<file path="src/rtl/ps2_host_tx.sv">
// ps2_host_tx: PS/2 host-to-device command transmitter with request-to-send, ack check and timeout
module ps2_host_tx #(
    parameter int INHIBIT_CYCLES = 6500,
    parameter int TIMEOUT_CYCLES = 975000,
    parameter int CNT_W          = 20
) (
    input  logic       pclk,
    input  logic       reset,
    input  logic [7:0] tx_data,
    input  logic       tx_valid,
    output logic       tx_ready,
    input  logic       ps2_clk_in,
    input  logic       ps2_data_in,
    output logic       ps2_clk_oe,
    output logic       ps2_data_oe,
    output logic       busy,
    output logic       done,
    output logic       err
);

    typedef enum logic [2:0] {IDLE, INHIBIT, RTS, SEND, ACK, WAIT_IDLE} state_t;

    localparam logic [CNT_W-1:0] INH_LAST = CNT_W'(INHIBIT_CYCLES - 1);
    localparam logic [CNT_W-1:0] TMO_LAST = CNT_W'(TIMEOUT_CYCLES - 1);
    localparam logic [CNT_W-1:0] TMO_PRE  = CNT_W'(TIMEOUT_CYCLES - 2);

    state_t           state, state_n;
    logic [CNT_W-1:0] cnt, cnt_n;
    logic [3:0]       bitcnt, bitcnt_n;
    logic [9:0]       frame, frame_n;
    logic             clk_oe_n, data_oe_n;
    logic [2:0]       clk_sync;
    logic [1:0]       data_sync;
    logic             fall, timed, tmo;

    assign fall     = clk_sync[2] & ~clk_sync[1];
    assign timed    = (state == SEND) || (state == ACK) || (state == WAIT_IDLE);
    assign tmo      = timed && (cnt == TMO_LAST);
    assign tx_ready = (state == IDLE);
    assign busy     = ~tx_ready;
    assign done     = (state == WAIT_IDLE) && clk_sync[1] && data_sync[1] && !tmo;
    assign err      = tmo || ((state == ACK) && fall && data_sync[1]);

    // Bring the asynchronous pad levels into the pclk domain; clk keeps one history stage for edge detection.
    always_ff @(posedge pclk or posedge reset) begin
        if (reset) begin
            clk_sync  <= '1;
            data_sync <= '1;
        end else begin
            clk_sync  <= {clk_sync[1:0], ps2_clk_in};
            data_sync <= {data_sync[0], ps2_data_in};
        end
    end

    // State, counters, frame and the registered pad enables; reset releases both lines at once.
    always_ff @(posedge pclk or posedge reset) begin
        if (reset) begin
            state       <= IDLE;
            cnt         <= '0;
            bitcnt      <= '0;
            frame       <= '0;
            ps2_clk_oe  <= 1'b0;
            ps2_data_oe <= 1'b0;
        end else begin
            state       <= state_n;
            cnt         <= cnt_n;
            bitcnt      <= bitcnt_n;
            frame       <= frame_n;
            ps2_clk_oe  <= clk_oe_n;
            ps2_data_oe <= data_oe_n;
        end
    end

    // Next-state logic; data is released one cycle ahead of the timeout so the err cycle already sees a floating bus.
    always_comb begin
        state_n   = state;
        cnt_n     = cnt;
        bitcnt_n  = bitcnt;
        frame_n   = frame;
        clk_oe_n  = ps2_clk_oe;
        data_oe_n = ps2_data_oe;
        case (state)
            IDLE: begin
                clk_oe_n  = 1'b0;
                data_oe_n = 1'b0;
                if (tx_valid) begin
                    state_n  = INHIBIT;
                    frame_n  = {1'b1, ~^tx_data, tx_data};
                    bitcnt_n = '0;
                    cnt_n    = '0;
                    clk_oe_n = 1'b1;
                end
            end
            INHIBIT: begin
                clk_oe_n  = 1'b1;
                data_oe_n = 1'b0;
                if (cnt == INH_LAST) begin
                    state_n   = RTS;
                    cnt_n     = '0;
                    data_oe_n = 1'b1;
                end else begin
                    cnt_n = cnt + CNT_W'(1);
                end
            end
            RTS: begin
                state_n   = SEND;
                cnt_n     = '0;
                clk_oe_n  = 1'b0;
                data_oe_n = 1'b1;
            end
            SEND: begin
                cnt_n = cnt + CNT_W'(1);
                if (fall) begin
                    if (bitcnt == 4'd9) begin
                        data_oe_n = 1'b0;
                        bitcnt_n  = 4'd10;
                        state_n   = ACK;
                    end else begin
                        data_oe_n = ~frame[bitcnt];
                        bitcnt_n  = bitcnt + 4'd1;
                    end
                end
            end
            ACK: begin
                cnt_n = cnt + CNT_W'(1);
                if (fall) state_n = data_sync[1] ? IDLE : WAIT_IDLE;
            end
            WAIT_IDLE: begin
                cnt_n = cnt + CNT_W'(1);
                if (clk_sync[1] && data_sync[1]) state_n = IDLE;
            end
            default: state_n = IDLE;
        endcase
        if (timed && (cnt == TMO_PRE)) data_oe_n = 1'b0;
        if (tmo) begin
            state_n   = IDLE;
            clk_oe_n  = 1'b0;
            data_oe_n = 1'b0;
        end
    end

endmodule

</file>
<file path="config.mk">
export PLATFORM = ihp-sg13g2
export DESIGN_NAME = ps2_host_tx
export DESIGN_NICKNAME = d
export VERILOG_FILES = /design/src/rtl/ps2_host_tx.sv
export SDC_FILE = /design/constraint.sdc
export NUM_CORES = 1
export LEC_CHECK = 0
export BUFFER_PORTS_ARGS = -buffer_cell sg13g2_buf_2
export CORE_ASPECT_RATIO = 0.75
export CORE_MARGIN = 30
export CORE_UTILIZATION = 45
export CTS_CLUSTER_SIZE = 6
export DETAILED_ROUTE_END_ITERATION = 12
export PLACE_DENSITY_LB_ADDON = 0.05
export SLEW_MARGIN = 20
export SYNTH_ARGS = -nofsm -noshare
export SYNTH_HDL_FRONTEND = slang
export SYNTH_SLANG_ARGS = --single-unit
export TNS_END_PERCENT = 10
</file>
<file path="constraint.sdc">
create_clock -name pclk -period 1.3 [get_ports pclk]
set_clock_uncertainty 0.15 [all_clocks]
set_input_delay 0.26 -clock pclk [delete_from_list [all_inputs] [get_ports pclk]]
set_output_delay 0.26 -clock pclk [all_outputs]
set_load 0.02 [all_outputs]
</file>
# [Word level (Yosys, flattened, before mapping)]
# Index checks and enable logic that the tools add are counted.
[op_classes] mux=27 addsub=2 n_shift=0 div=0 n_reduce_logical=24 bitwise=4 order_cmp=1 mul=0 eq_ne=18
[op_table] operator="20-bit case mux with 4 select lines" count=1
[op_table] operator="20-bit == test, second input constant" count=2
[op_table] operator="20-bit 2-to-1 mux" count=2
[op_table] operator="3-bit 2-to-1 mux" count=8
[op_table] operator="20-bit by 1-bit adder with 20-bit output, second input constant" count=1
[op_table] operator="20-bit by 13-bit == test with 1-bit output, second input constant" count=1
[op_table] operator="3-bit case mux with 6 select lines" count=1
[op_table] operator="4-bit 2-to-1 mux" count=3
[op_table] operator="3-bit by 2-bit != test with 1-bit output, second input constant" count=3
[op_table] operator="3-bit != test, second input constant" count=3
[op_table] operator="1-bit logical AND" count=8
[op_table] operator="1-bit 2-to-1 mux" count=8
[op_table] operator="4-bit case mux with 2 select lines" count=1
[op_table] operator="4-bit nonzero test" count=2
[op_table] operator="8-bit XNOR reduction" count=1
[op_table] operator="3-bit by 2-bit == test with 1-bit output, second input constant" count=2
[op_table] operator="3-bit == test, second input constant" count=2
[op_table] operator="2-bit AND reduction" count=3
[op_table] operator="6-bit AND reduction" count=1
[op_table] operator="6-bit nonzero test" count=1
[op_table] operator="4-bit by 5-bit less-than comparator with 1-bit output, second input constant" count=1
[op_table] operator="4-bit by 1-bit adder with 4-bit output, second input constant" count=1
[op_table] operator="1-bit binary-select mux with 4-bit select" count=1
[op_table] operator="4-bit == test, second input constant" count=1
[op_table] operator="other kinds (13)" count=18
[word_totals] memories=0 ramBits=0 input_bits=13 latch_bits=0 wordCells=84 romBits=0 reg_bits=44

# [Logic depth before layout (Yosys ltp)]
# Gate-level depths: netlist (run 1).
[depth] ltp_word=8 mapped_depth=7 ltp_nobuf=5

# [Worst setup path before layout (run 1)]
# OpenSTA, ideal clock, no wires.
[synth_path] path_kind="flip-flop to flip-flop" startpoint="register state[0]" endpoint="register frame[1]" slack_ns=-0.168 stages_incl_launch_ff=6 arrival_ns=1.201 synth_period_minus_slack_ns=1.468 setup_ns=0.118 cell_sequence="dfrbpq_1 buf_1 nor3_1 nand2_1 buf_1 mux2_1"
[synth_between] elab_chain_len=2
[synth_lines] item="start, declared" line="27" rtl="state_t state, state_n;"
[synth_lines] item="start signal, assigned" line="65" rtl="state <= state_n;"
[synth_lines] item="3-bit zero test"
[synth_lines] item="named net tx_ready" line="11" rtl="output logic tx_ready,"
[synth_lines] item="2-bit AND reduction (no source line)"
[synth_lines] item="end signal, assigned" line="68" rtl="frame <= frame_n;"
[synth_lines] item="end, declared" line="30" rtl="logic [9:0] frame, frame_n;"
# The timed path passes the listed nets, and every way through them passes these cells.
# A chain may end at the register's enable or synchronous reset.

# [Worst setup path in the final report (run 1)]
[layout_path] startpoint="register cnt[15]" endpoint="output port err"
[layout_between] elab_chain_len=3
[layout_lines] item="start, declared" line="28" rtl="logic [CNT_W-1:0] cnt, cnt_n;"
[layout_lines] item="start signal, assigned" line="66" rtl="cnt <= cnt_n;"
[layout_lines] item="20-bit == test" line="38" rtl="assign tmo = timed && (cnt == TMO_LAST);"
[layout_lines] item="1-bit logical AND" line="38"
[layout_lines] item="1-bit logical OR" line="42" rtl="assign err = tmo || ((state == ACK) && fall && data_sync[1]);"
[layout_lines] item="end, declared" line="18" rtl="output logic err"
# No other way between the ends.

==> results.md, run 1 <==
- Final min period: 1600 ps
- Die X: 171 microns
- Crit-path cells: and3_1 > and3_1 > and4_1 > and2_2 > or2_1 > buf_8
- Internal power: 2160 uW
- Synth warn: 1
- Hold Violations, Final: 0
- Clock power frac: 21.9%
- Hpwl dp: 6380 microns
- CP required: 890 ps
- Critical path class: register to output port
- Die area: 0.0246 sq mm
- Violated checks: setup timing
- Startpoint types: register
- Grt Metal2 use: 9.52%
- Final instance area: 0.00534 sq mm
- Core area: 0.00922 sq mm
- Number of max-fanout violations in the final report: 0
- Avg Synthesized Cell Area: 17.0 sq um
- GRT Total Usage: 4.76%
- Via density: 5.80
- Multi-input gate area: 0.00202 sq mm
- Max-slew violations: 0
- Number of fill cells in the layout: 509
- Initial antenna violation count: 0
- Final setup violating endpoints: 7
- Layout cell share with drive strength beyond 1: 19.0%
- Net Sw Frac: 16.7%
- Die Y: 144 microns
- Via count: 2105
- Syn-to-layout area delta: 27.4%
- Crit end category: output port
- LEAKAGE: 0.272 uW
- Post-synthesis cell type count: 29
- Synth area leader: dfrbpq_1
- Period utilisation layout: 123%
- CTS clk-pin slew, worst paths: 50 ps
- Drt drc: 0
- Peak VDD IR: 4.72 mV
- # diodes: 0
- Max stage delay on crit path: 190 ps
- Rel. slew slack: 84.7%
- TritonCTS Buffers: 9
- Maxcap violations: 0
- Area contributors post-synth: dfrbpq_1 50%, xnor2_1 4.5%, mux2_1 4.3%
- Largest net degree at the start of global routing: 9
- Synthesized flop and latch total: 43
- Detailed Routing Iterations Pass 1: 4
- Worst-Margin Slew: 385 ps
- Worst skew pair latency: 240 ps
- Critical path's slowest cell: dfrbpq_2
- Status: finished with violations
- Metal3 Usage GRT: 9.47%
- Post-Place Cells: 339
- Hold Path Class: register to register
- Clock Sinks: 43
- Comb power frac: 6.9%
- Worst Hold Depth: 0
- Grt total ovfl: 0
- Post-synthesis cell count: 246
- Metal4 usage: 0%
- Global-route wire length before repair: 13000 microns
- Initial DRC Count: 65
- WL per Instance: 22.5 microns
- Final #Nets: 373
- Switch Pwr: 433 uW
- WP buf/inv: 1
- Initial Utilization: 45.5%
- Clock buffer depth: 2
- Placed cell areas: 0.00497 sq mm
- Util after Layout: 57.9%
- Post-synth top area share: 50.2%
- Boundary pin count: 19
- Most used routing layer: Metal2
- Largest delay share family, worst path: simple AND/OR/NAND/NOR gates
- Setup WS post-layout: -296 ps
- CTS root buffer: buf_4
- Area taken by flip-flops and latches: 0.00212 sq mm
- Register area share after synthesis: 50.2%
- Mapped Nets: 259
- Power density of the placed cells: 486 mW/mm^2
- Detail Route Antenna Nets: 0
- CP max FO: 4
- RSZ-0062 raised after global routing: yes
- Gpl congestion: 0.485
- Worst Path Arrival: 1190 ps
- Input/output buffers: 18
- Top cell by count, worst path: and3_1
- Number of global-route vias before repair: 2250
- Mapped Area: 0.00419 sq mm
- CTS tree: done
- Rows: 22
- FMAX: 626 MHz
- Post-Layout Cell Count: 363
- Cell count along the critical path: 6
- Setup WS pre-CTS: -106 ps
- Sequential share of power: 71.2%
- Post-Route WL: 8150 microns
- H-Tree Depth: 3
- TAP cells: 0
- Reg2Reg Depth: 6
## power groups by stage
stage	registers (uW)	clock network [uW]	logic, uW
floorplan	1860	0	85.7
global placement	1860	0	169
detailed placement	1860	0	173
CTS	1850	590	179
global route	1850	639	194
finish	1850	569	178
## placed cells by master (no fill, tap or decap), drive strengths merged, types with 10 or more instances in the layout
master	Yosys	routed
a21oi	15	15
and2	10	10
buf	7	117
dfrbpq	43	43
inv	13	18
mux2	10	10
nand2	15	15
nand3	13	13
nor2	21	21
o21ai	18	18
xnor2	13	13
xor2	10	10
## cell usage after synthesis, drive strengths merged
library cell  number
a21o               3
a21oi             15
a221oi             4
a22oi              2
and2              10
and3               2
and4               1
buf                7
dfrbpq            43
inv               13
mux2              10
mux4               1
nand2             15
nand2b             6
nand3             13
nand3b             2
nand4              8
nor2              21
nor2b              7
nor3               5
nor4               8
o21ai             18
or2                3
or3                3
or4                3
xnor2             13
xor2              10
## final timing paths
check / startpoint / end / slack, ps
min in group asynchronous: reset / cnt[4]$_DFFE_PP0P_ / 180
setup reg to reg: cnt[3]$_DFFE_PP0P_ / state[0]$_DFFE_PP0P_ / -60
max in group asynchronous: reset / cnt[7]$_DFFE_PP0P_ / 520
setup / recovery: cnt[15]$_DFFE_PP0P_ / err / -300
hold reg to reg: clk_sync[0]$_DFF_PP1_ / clk_sync[1]$_DFF_PP1_ / 50
hold / removal: clk_sync[0]$_DFF_PP1_ / clk_sync[1]$_DFF_PP1_ / 50
## flip-flops by register name, summed over array words and instances, names as in the netlist
| name | count |
|---|---|
| bitcnt | 4 |
| clk_sync | 3 |
| cnt | 20 |
| data_sync | 2 |
| frame | 9 |
| ps2_clk_oe | 1 |
| ps2_data_oe | 1 |
| state | 3 |
## cells by family after synthesis
| group | count (synthesis) | synth area share, % |
|---|---|---|
| AO/OA/AOI/OAI | 42 | 9.95 |
| multiplexers | 11 | 5.24 |
| AND/OR/NAND/NOR | 107 | 23.7 |
| XOR/XNOR | 23 | 7.96 |
| flip-flops | 43 | 50.2 |
| buffers and inverters | 20 | 2.94 |
## stage by stage
stage	hold slack [ps]	total power (uW)	setup TNS [ps]
CTS	50.1	2610	-775
floorplan	33.6	1950	-3210
detailed placement	38.7	2030	-643
global placement	35.6	2030	-647
finish	47.7	2600	-675
global route	50.1	2690	-2370
## layer usage
metal,wire [microns],share of wire (%)
Metal2,3680,45
Metal3,4340,53
Metal4,116,1.4
Metal5,13,0.16
## cell type report
type | count | share of cell area, %
sequential | 43 | 39.7
multi-input combinational | 183 | 37.9
timing repair buffer | 110 | 18.1
clock buffer | 9 | 2.45
inverter | 13 | 1.32
clock inverter | 5 | 0.510
## timing repair
action | in CTS | in global routing
hold endpoints to repair | 2 | 0
gates resized for setup | 17 | 10
pin swaps | 12 | 3
setup buffers | 6 | 2
endpoints found under the setup margin | 27 | 30
hold buffers | 2 | 0
Power figures use the tool's default switching activity.
==> run 2, diff against run 1 <==
--- a/config.mk
+++ b/config.mk
@@ -6,9 +6,11 @@
 export NUM_CORES = 1
 export LEC_CHECK = 0
 export BUFFER_PORTS_ARGS = -buffer_cell sg13g2_buf_2
+export CAP_MARGIN = 10
 export CORE_ASPECT_RATIO = 0.75
 export CORE_MARGIN = 30
-export CORE_UTILIZATION = 45
+export CORE_UTILIZATION = 30
+export CTS_BUF_LIST = sg13g2_buf_8
 export CTS_CLUSTER_SIZE = 6
 export DETAILED_ROUTE_END_ITERATION = 12
 export PLACE_DENSITY_LB_ADDON = 0.05
==> run 2 against run 1 <==
Compared with the run above:
- combinational power down 3%
- largest power group unchanged
- hold slack worse by 7.3 ps
- clock power rose by 56%
- final area rose by 1.2%
- global-route usage is 0.96 points lower
- the run still ends with setup timing unresolved
- critical path type unchanged
==> results.md, run 2 (synthesis gave the netlist of run 1 again) <==
- Status: finished with violations
- Violated checks: setup timing
- HP Start: clk_sync[0]$_DFF_PP1_
- Period utilisation layout: 116%
- Post-Route WL: 8660 microns
- Die Y: 162 microns
- Largest Register: cnt
- Startpoint types: register
- Layout cell share with drive strength beyond 1: 21.6%
- Metal2 WL: 3770 microns
- Multi-input gate area: 0.00204 sq mm
- Commonest cells after routing, fill and taps aside: 57 x buf_1, 38 x buf_2, 35 x dfrbpq_1
- Rel. slew slack: 91.2%
- Worst skew pair latency: 170 ps
- Die X: 197 microns
- Final setup violating endpoints: 16
- Via count: 2108
- Largest net degree at the start of global routing: 9
- Drt drc: 0
- Die area: 0.0319 sq mm
- GRT Total Usage: 3.80%
- Hold WS: 40.5 ps
- Post-Layout Cell Count: 357
- Largest register FFs: 20
- Reg2reg start: cnt[3]$_DFFE_PP0P_
- Clock buffer depth: 2
- TritonCTS Buffers: 9
- Peak VDD IR: 7.44 mV
- Setup WS pre-CTS: -126 ps
- CTS clk-pin slew, worst paths: 30 ps
- Syn-to-layout area delta: 28.9%
- Hold Path Class: register to register
- Final min period: 1500 ps
- Detailed Routing Iterations Pass 1: 4
- Register-to-register setup slack: -110 ps
- Grt total ovfl: 0
- Power density of the placed cells: 539 mW/mm^2
- Reg2Reg Depth: 7
- Initial antenna violation count: 0
- Global-route wire length before repair: 13900 microns
- Clock Sinks: 43
- CP required: 890 ps
- Worst-Margin Slew: 222 ps
- CP max FO: 3
- Core area: 0.0139 sq mm
- CTS root buffer: buf_8
- Setup WS post-layout: -203 ps
- Total power: 2910 uW
- CTS tree: done
- FMAX: 665 MHz
- Hold Crit Endpoint: clk_sync[1]$_DFF_PP1_
- Number of global-route vias before repair: 2339
- RSZ-0062 raised after global routing: yes
- TAP cells: 0
- Worst Path Arrival: 1090 ps
- Rows: 27
- WL per Instance: 24.3 microns
- LEAKAGE: 0.553 uW
- Largest regs: cnt: 20 flops, frame: 9 flops, bitcnt: 4 flops
- Hpwl dp: 6900 microns
- Number of max-fanout violations in the final report: 0
- Critical path class: register to output port
- Hold Violations, Final: 0
- Crit end category: output port
- Number of fill cells in the layout: 894
- # diodes: 0
- Critical R2R Capture: cnt[15]$_DFFE_PP0P_
- Post-Place Cells: 340
- Area taken by flip-flops and latches: 0.00212 sq mm
- WL Metal3: 4850 microns
- Input/output buffers: 18
- Commonest non-fill, non-tap cell in the layout: buf_1
- Boundary pin count: 19
- Metal4 wirelength from detailed routing: 42 microns
- Maxcap violations: 0
- Initial DRC Count: 101
- Detail Route Antenna Nets: 0
- Initial Utilization: 30.2%
- Via density: 5.90
- Final #Nets: 367
- H-Tree Depth: 3
- Top routing layer used: Metal4
- Worst Hold Depth: 0
- Gpl congestion: 0.484
- Max-slew violations: 0
==> run 2: cell count changes in the layout (fill, tap and decap cells not counted), moves of 2 or more <==
cell / previous run / this run
buf_1: 67 / 57
buf_2: 32 / 38
buf_8: 3 / 14
dlygate4sd3_1: 2 / 0
buf_4: 15 / 4
==> run 2: area by class of cell <==
cell class	count	area share, %
clock buffers	9	3.93
clock inverters	5	0.504
inverters	13	1.34
multi-input cells	183	37.7
flip-flops and latches	43	39.3
repair buffers	104	17.3
==> run 2: worst max path at each step <==
stage	start	slack [ps]	endpoint	cells after the start
after global routing	cnt[9]$_DFFE_PP0P_	-280	err	6
after detailed placement	cnt[14]$_DFFE_PP0P_	-130	cnt[12]$_DFFE_PP0P_	6
after floorplan	reset	-70	bitcnt[0]$_DFFE_PP0P_	1
after CTS	cnt[16]$_DFFE_PP0P_	-240	err	6
final	cnt[3]$_DFFE_PP0P_	-200	err	6
after global placement	cnt[14]$_DFFE_PP0P_	-150	cnt[6]$_DFFE_PP0P_	6
==> run 2: report_power, final <==
group	internal (uW)	switching, uW
combinational	84.3	87.2
clock	521	368
sequential	1820	35.8
==> run 2: critical path, stage by stage, from the launching register on <==
cell      delay, ps
dfrbpq_1        180
or4_1           230
nor2_2           50
and4_1          170
and2_2          120
or2_1            90
buf_8            80
==> run 2: metal layers <==
metal,vias up,GRT usage [%]
Metal1,1120,-
Metal2,975,7.34
Metal5,-,0
Metal3,13,7.75
Metal4,0,0
==> run 2: timing repair <==
action / 4_1_cts / 5_1_grt
gates cloned: 0 / 0
endpoints found under the setup margin: 23 / 29
gates resized for setup: 11 / 15
pin swaps: 10 / 7
setup buffers: 2 / 1
hold buffers: 0 / 0
==> run 2: stage by stage <==
stage | setup TNS, ps | area (sq um) | util [%]
finish | -770 | 5400 | 39.0
global route | -2610 | 5400 | 39.0
CTS | -2140 | 5340 | 38.5
detailed placement | -1440 | 5030 | 36.3
global placement | -1800 | 5030 | 36.3
floorplan | -3210 | 4200 | -
==> run 3, diff against run 2 <==
--- a/config.mk
+++ b/config.mk
@@ -13,7 +13,9 @@
 export CTS_BUF_LIST = sg13g2_buf_8
 export CTS_CLUSTER_SIZE = 6
 export DETAILED_ROUTE_END_ITERATION = 12
+export HOLD_SLACK_MARGIN = 0.06
 export PLACE_DENSITY_LB_ADDON = 0.05
+export RECOVER_POWER = 25
 export SLEW_MARGIN = 20
 export SYNTH_ARGS = -nofsm -noshare
 export SYNTH_HDL_FRONTEND = slang
==> run 3 against run 2 <==
Compared with the run above:
- the flow still finishes with violations (setup timing)
- fmax barely moved
- utilization rose by 0.34 points
- sequential power barely moved
- setup slack barely moved
- power rose by 0.23%
- count of clock-buffer cells in the layout did not move
- first-iteration DRC count fell by 0.99%
- register-to-register slack barely moved
- global-route usage barely moved
- via count rose by 0.57%
==> results.md, run 3 (synthesis gave the netlist of run 1 again) <==
- Max-slew violations: 0
- RSZ-0062 raised after global routing: yes
- Commonest cells after routing, fill and taps aside: 59 x buf_1, 37 x buf_2, 35 x dfrbpq_1
- Drt drc: 0
- Die X: 197 microns
- Via count: 2120
- Clock power frac: 30.6%
- Worst setup path startpoint: cnt[3]$_DFFE_PP0P_
- WP buf/inv: 1
- Largest regs: cnt: 20 flops, frame: 9 flops, bitcnt: 4 flops
- Hold WS: 140 ps
- Multi-input gate area: 0.00204 sq mm
- Comb power frac: 6.0%
- Sequential share of power: 63.4%
- Hpwl dp: 6900 microns
- Syn-to-layout area delta: 30.0%
- Rows: 27
- CP max FO: 3
- TAP cells: 0
- Number of global-route vias before repair: 2359
- Post-Route WL: 8700 microns
- Critical path's slowest cell: or4_1
- Detailed Routing Iterations Pass 1: 4
- Largest net degree at the start of global routing: 9
- Worst Path Arrival: 1090 ps
- Number of max-fanout violations in the final report: 0
- Worst-Margin Slew: 231 ps
- Violated checks: setup timing
- Peak VDD IR: 7.57 mV
- TritonCTS Buffers: 9
- Commonest non-fill, non-tap cell in the layout: buf_1
- FMAX: 665 MHz
- Layout cell share with drive strength beyond 1: 20.8%
- Clock Sinks: 43
- Internal power: 2420 uW
- Startpoint types: register
- Via density: 5.87
- WL per Instance: 24.1 microns
- Power density of the placed cells: 536 mW/mm^2
- Initial antenna violation count: 0
- Gpl congestion: 0.484
- Critical path class: register to output port
- Global-route wire length before repair: 14000 microns
- Largest delay share family, worst path: simple AND/OR/NAND/NOR gates
- Hold Path Class: input pin to register
- Final #Nets: 371
- Area taken by flip-flops and latches: 0.00212 sq mm
- Metal4 wirelength from detailed routing: 57 microns
- Initial Utilization: 30.2%
- Period utilisation layout: 116%
- HP Start: tx_data[5]
- Number of fill cells in the layout: 889
- LEAKAGE: 0.552 uW
- Status: finished with violations
- Reg2reg start: cnt[3]$_DFFE_PP0P_
- CTS tree: done
- Crit-path cells: or4_1 > nor2_2 > and4_1 > and2_2 > or2_1 > buf_8
- Input/output buffers: 18
- Boundary pin count: 19
- Hold Violations, Final: 0
- Switch Pwr: 494 uW
- Crit end category: output port
- Final setup violating endpoints: 16
- Net Sw Frac: 16.9%
- CTS root buffer: buf_8
- Rel. slew slack: 90.8%
- Worst skew pair latency: 170 ps
- # diodes: 0
- Die area: 0.0319 sq mm
- Largest Register: cnt
- H-Tree Depth: 3
- Initial DRC Count: 100
- Final min period: 1500 ps
- Largest register FFs: 20
- Setup WS pre-CTS: -126 ps
- Die Y: 162 microns
- CTS clk-pin slew, worst paths: 30 ps
- Setup WS post-layout: -203 ps
- CP required: 890 ps
- Core area: 0.0139 sq mm
- Max stage delay on crit path: 230 ps
- Metal2 WL: 3800 microns
- WL Metal3: 4840 microns
- Grt total ovfl: 0
- GRT Total Usage: 3.81%
- Detail Route Antenna Nets: 0
- Util after Layout: 39.3%
- Maxcap violations: 0
- Clock buffer depth: 2
==> run 3: area by class of cell <==
| cell class | count | share of cell area [%] |
|---|---|---|
| sequential | 43 | 38.9 |
| multi-input combinational | 183 | 37.4 |
| timing repair buffer | 108 | 18.0 |
| clock buffer | 9 | 3.89 |
| inverter | 13 | 1.33 |
| clock inverter | 5 | 0.499 |
==> run 3: path summary, 6_finish.rpt <==
kind                       slack [ps]  depth (start not counted)                    to
min                               140                          2  frame[5]$_DFFE_PP0P_
max                              -200                          6                   err
min in group asynchronous         270                          2  frame[8]$_DFFE_PP0P_
min reg2reg                       150                          2  frame[8]$_DFFE_PP0P_
max reg2reg                      -100                          7   cnt[15]$_DFFE_PP0P_
max in group asynchronous         310                          4   cnt[12]$_DFFE_PP0P_
==> run 3: what timing repair did <==
item,in CTS,in global routing
setup buffers,2,1
endpoints found under the hold margin,4,0
hold buffers,4,0
resized for setup,11,15
setup endpoints to repair,23,29
pin swaps,10,7
==> run 3: stage by stage <==
stage,setup TNS (ps),total power [uW],std cells,area [sq um]
after global placement,-1800,2040,340,5030
after detailed placement,-1440,2040,340,5030
final,-765,2920,361,5450
after floorplan,-3210,1950,246,4200
after global routing,-2610,3010,361,5450
after CTS,-2140,2950,360,5410
==> run 3: per-layer routing <==
layer / GRT usage [%] / part of all wire, % / vias to the layer above
Metal5: 0 / 0 / -
Metal4: 0 / 0.65 / 0
Metal1: - / - / 1129
Metal2: 7.39 / 44 / 978
Metal3: 7.75 / 56 / 13
==> run 3: power groups by stage <==
stage	Combinational [uW]	Clock [uW]	Sequential (uW)
after global routing	192	961	1860
final	175	892	1850
after CTS	180	913	1850
after global placement	171	0	1860
after floorplan	85.7	0	1860
after detailed placement	170	0	1870
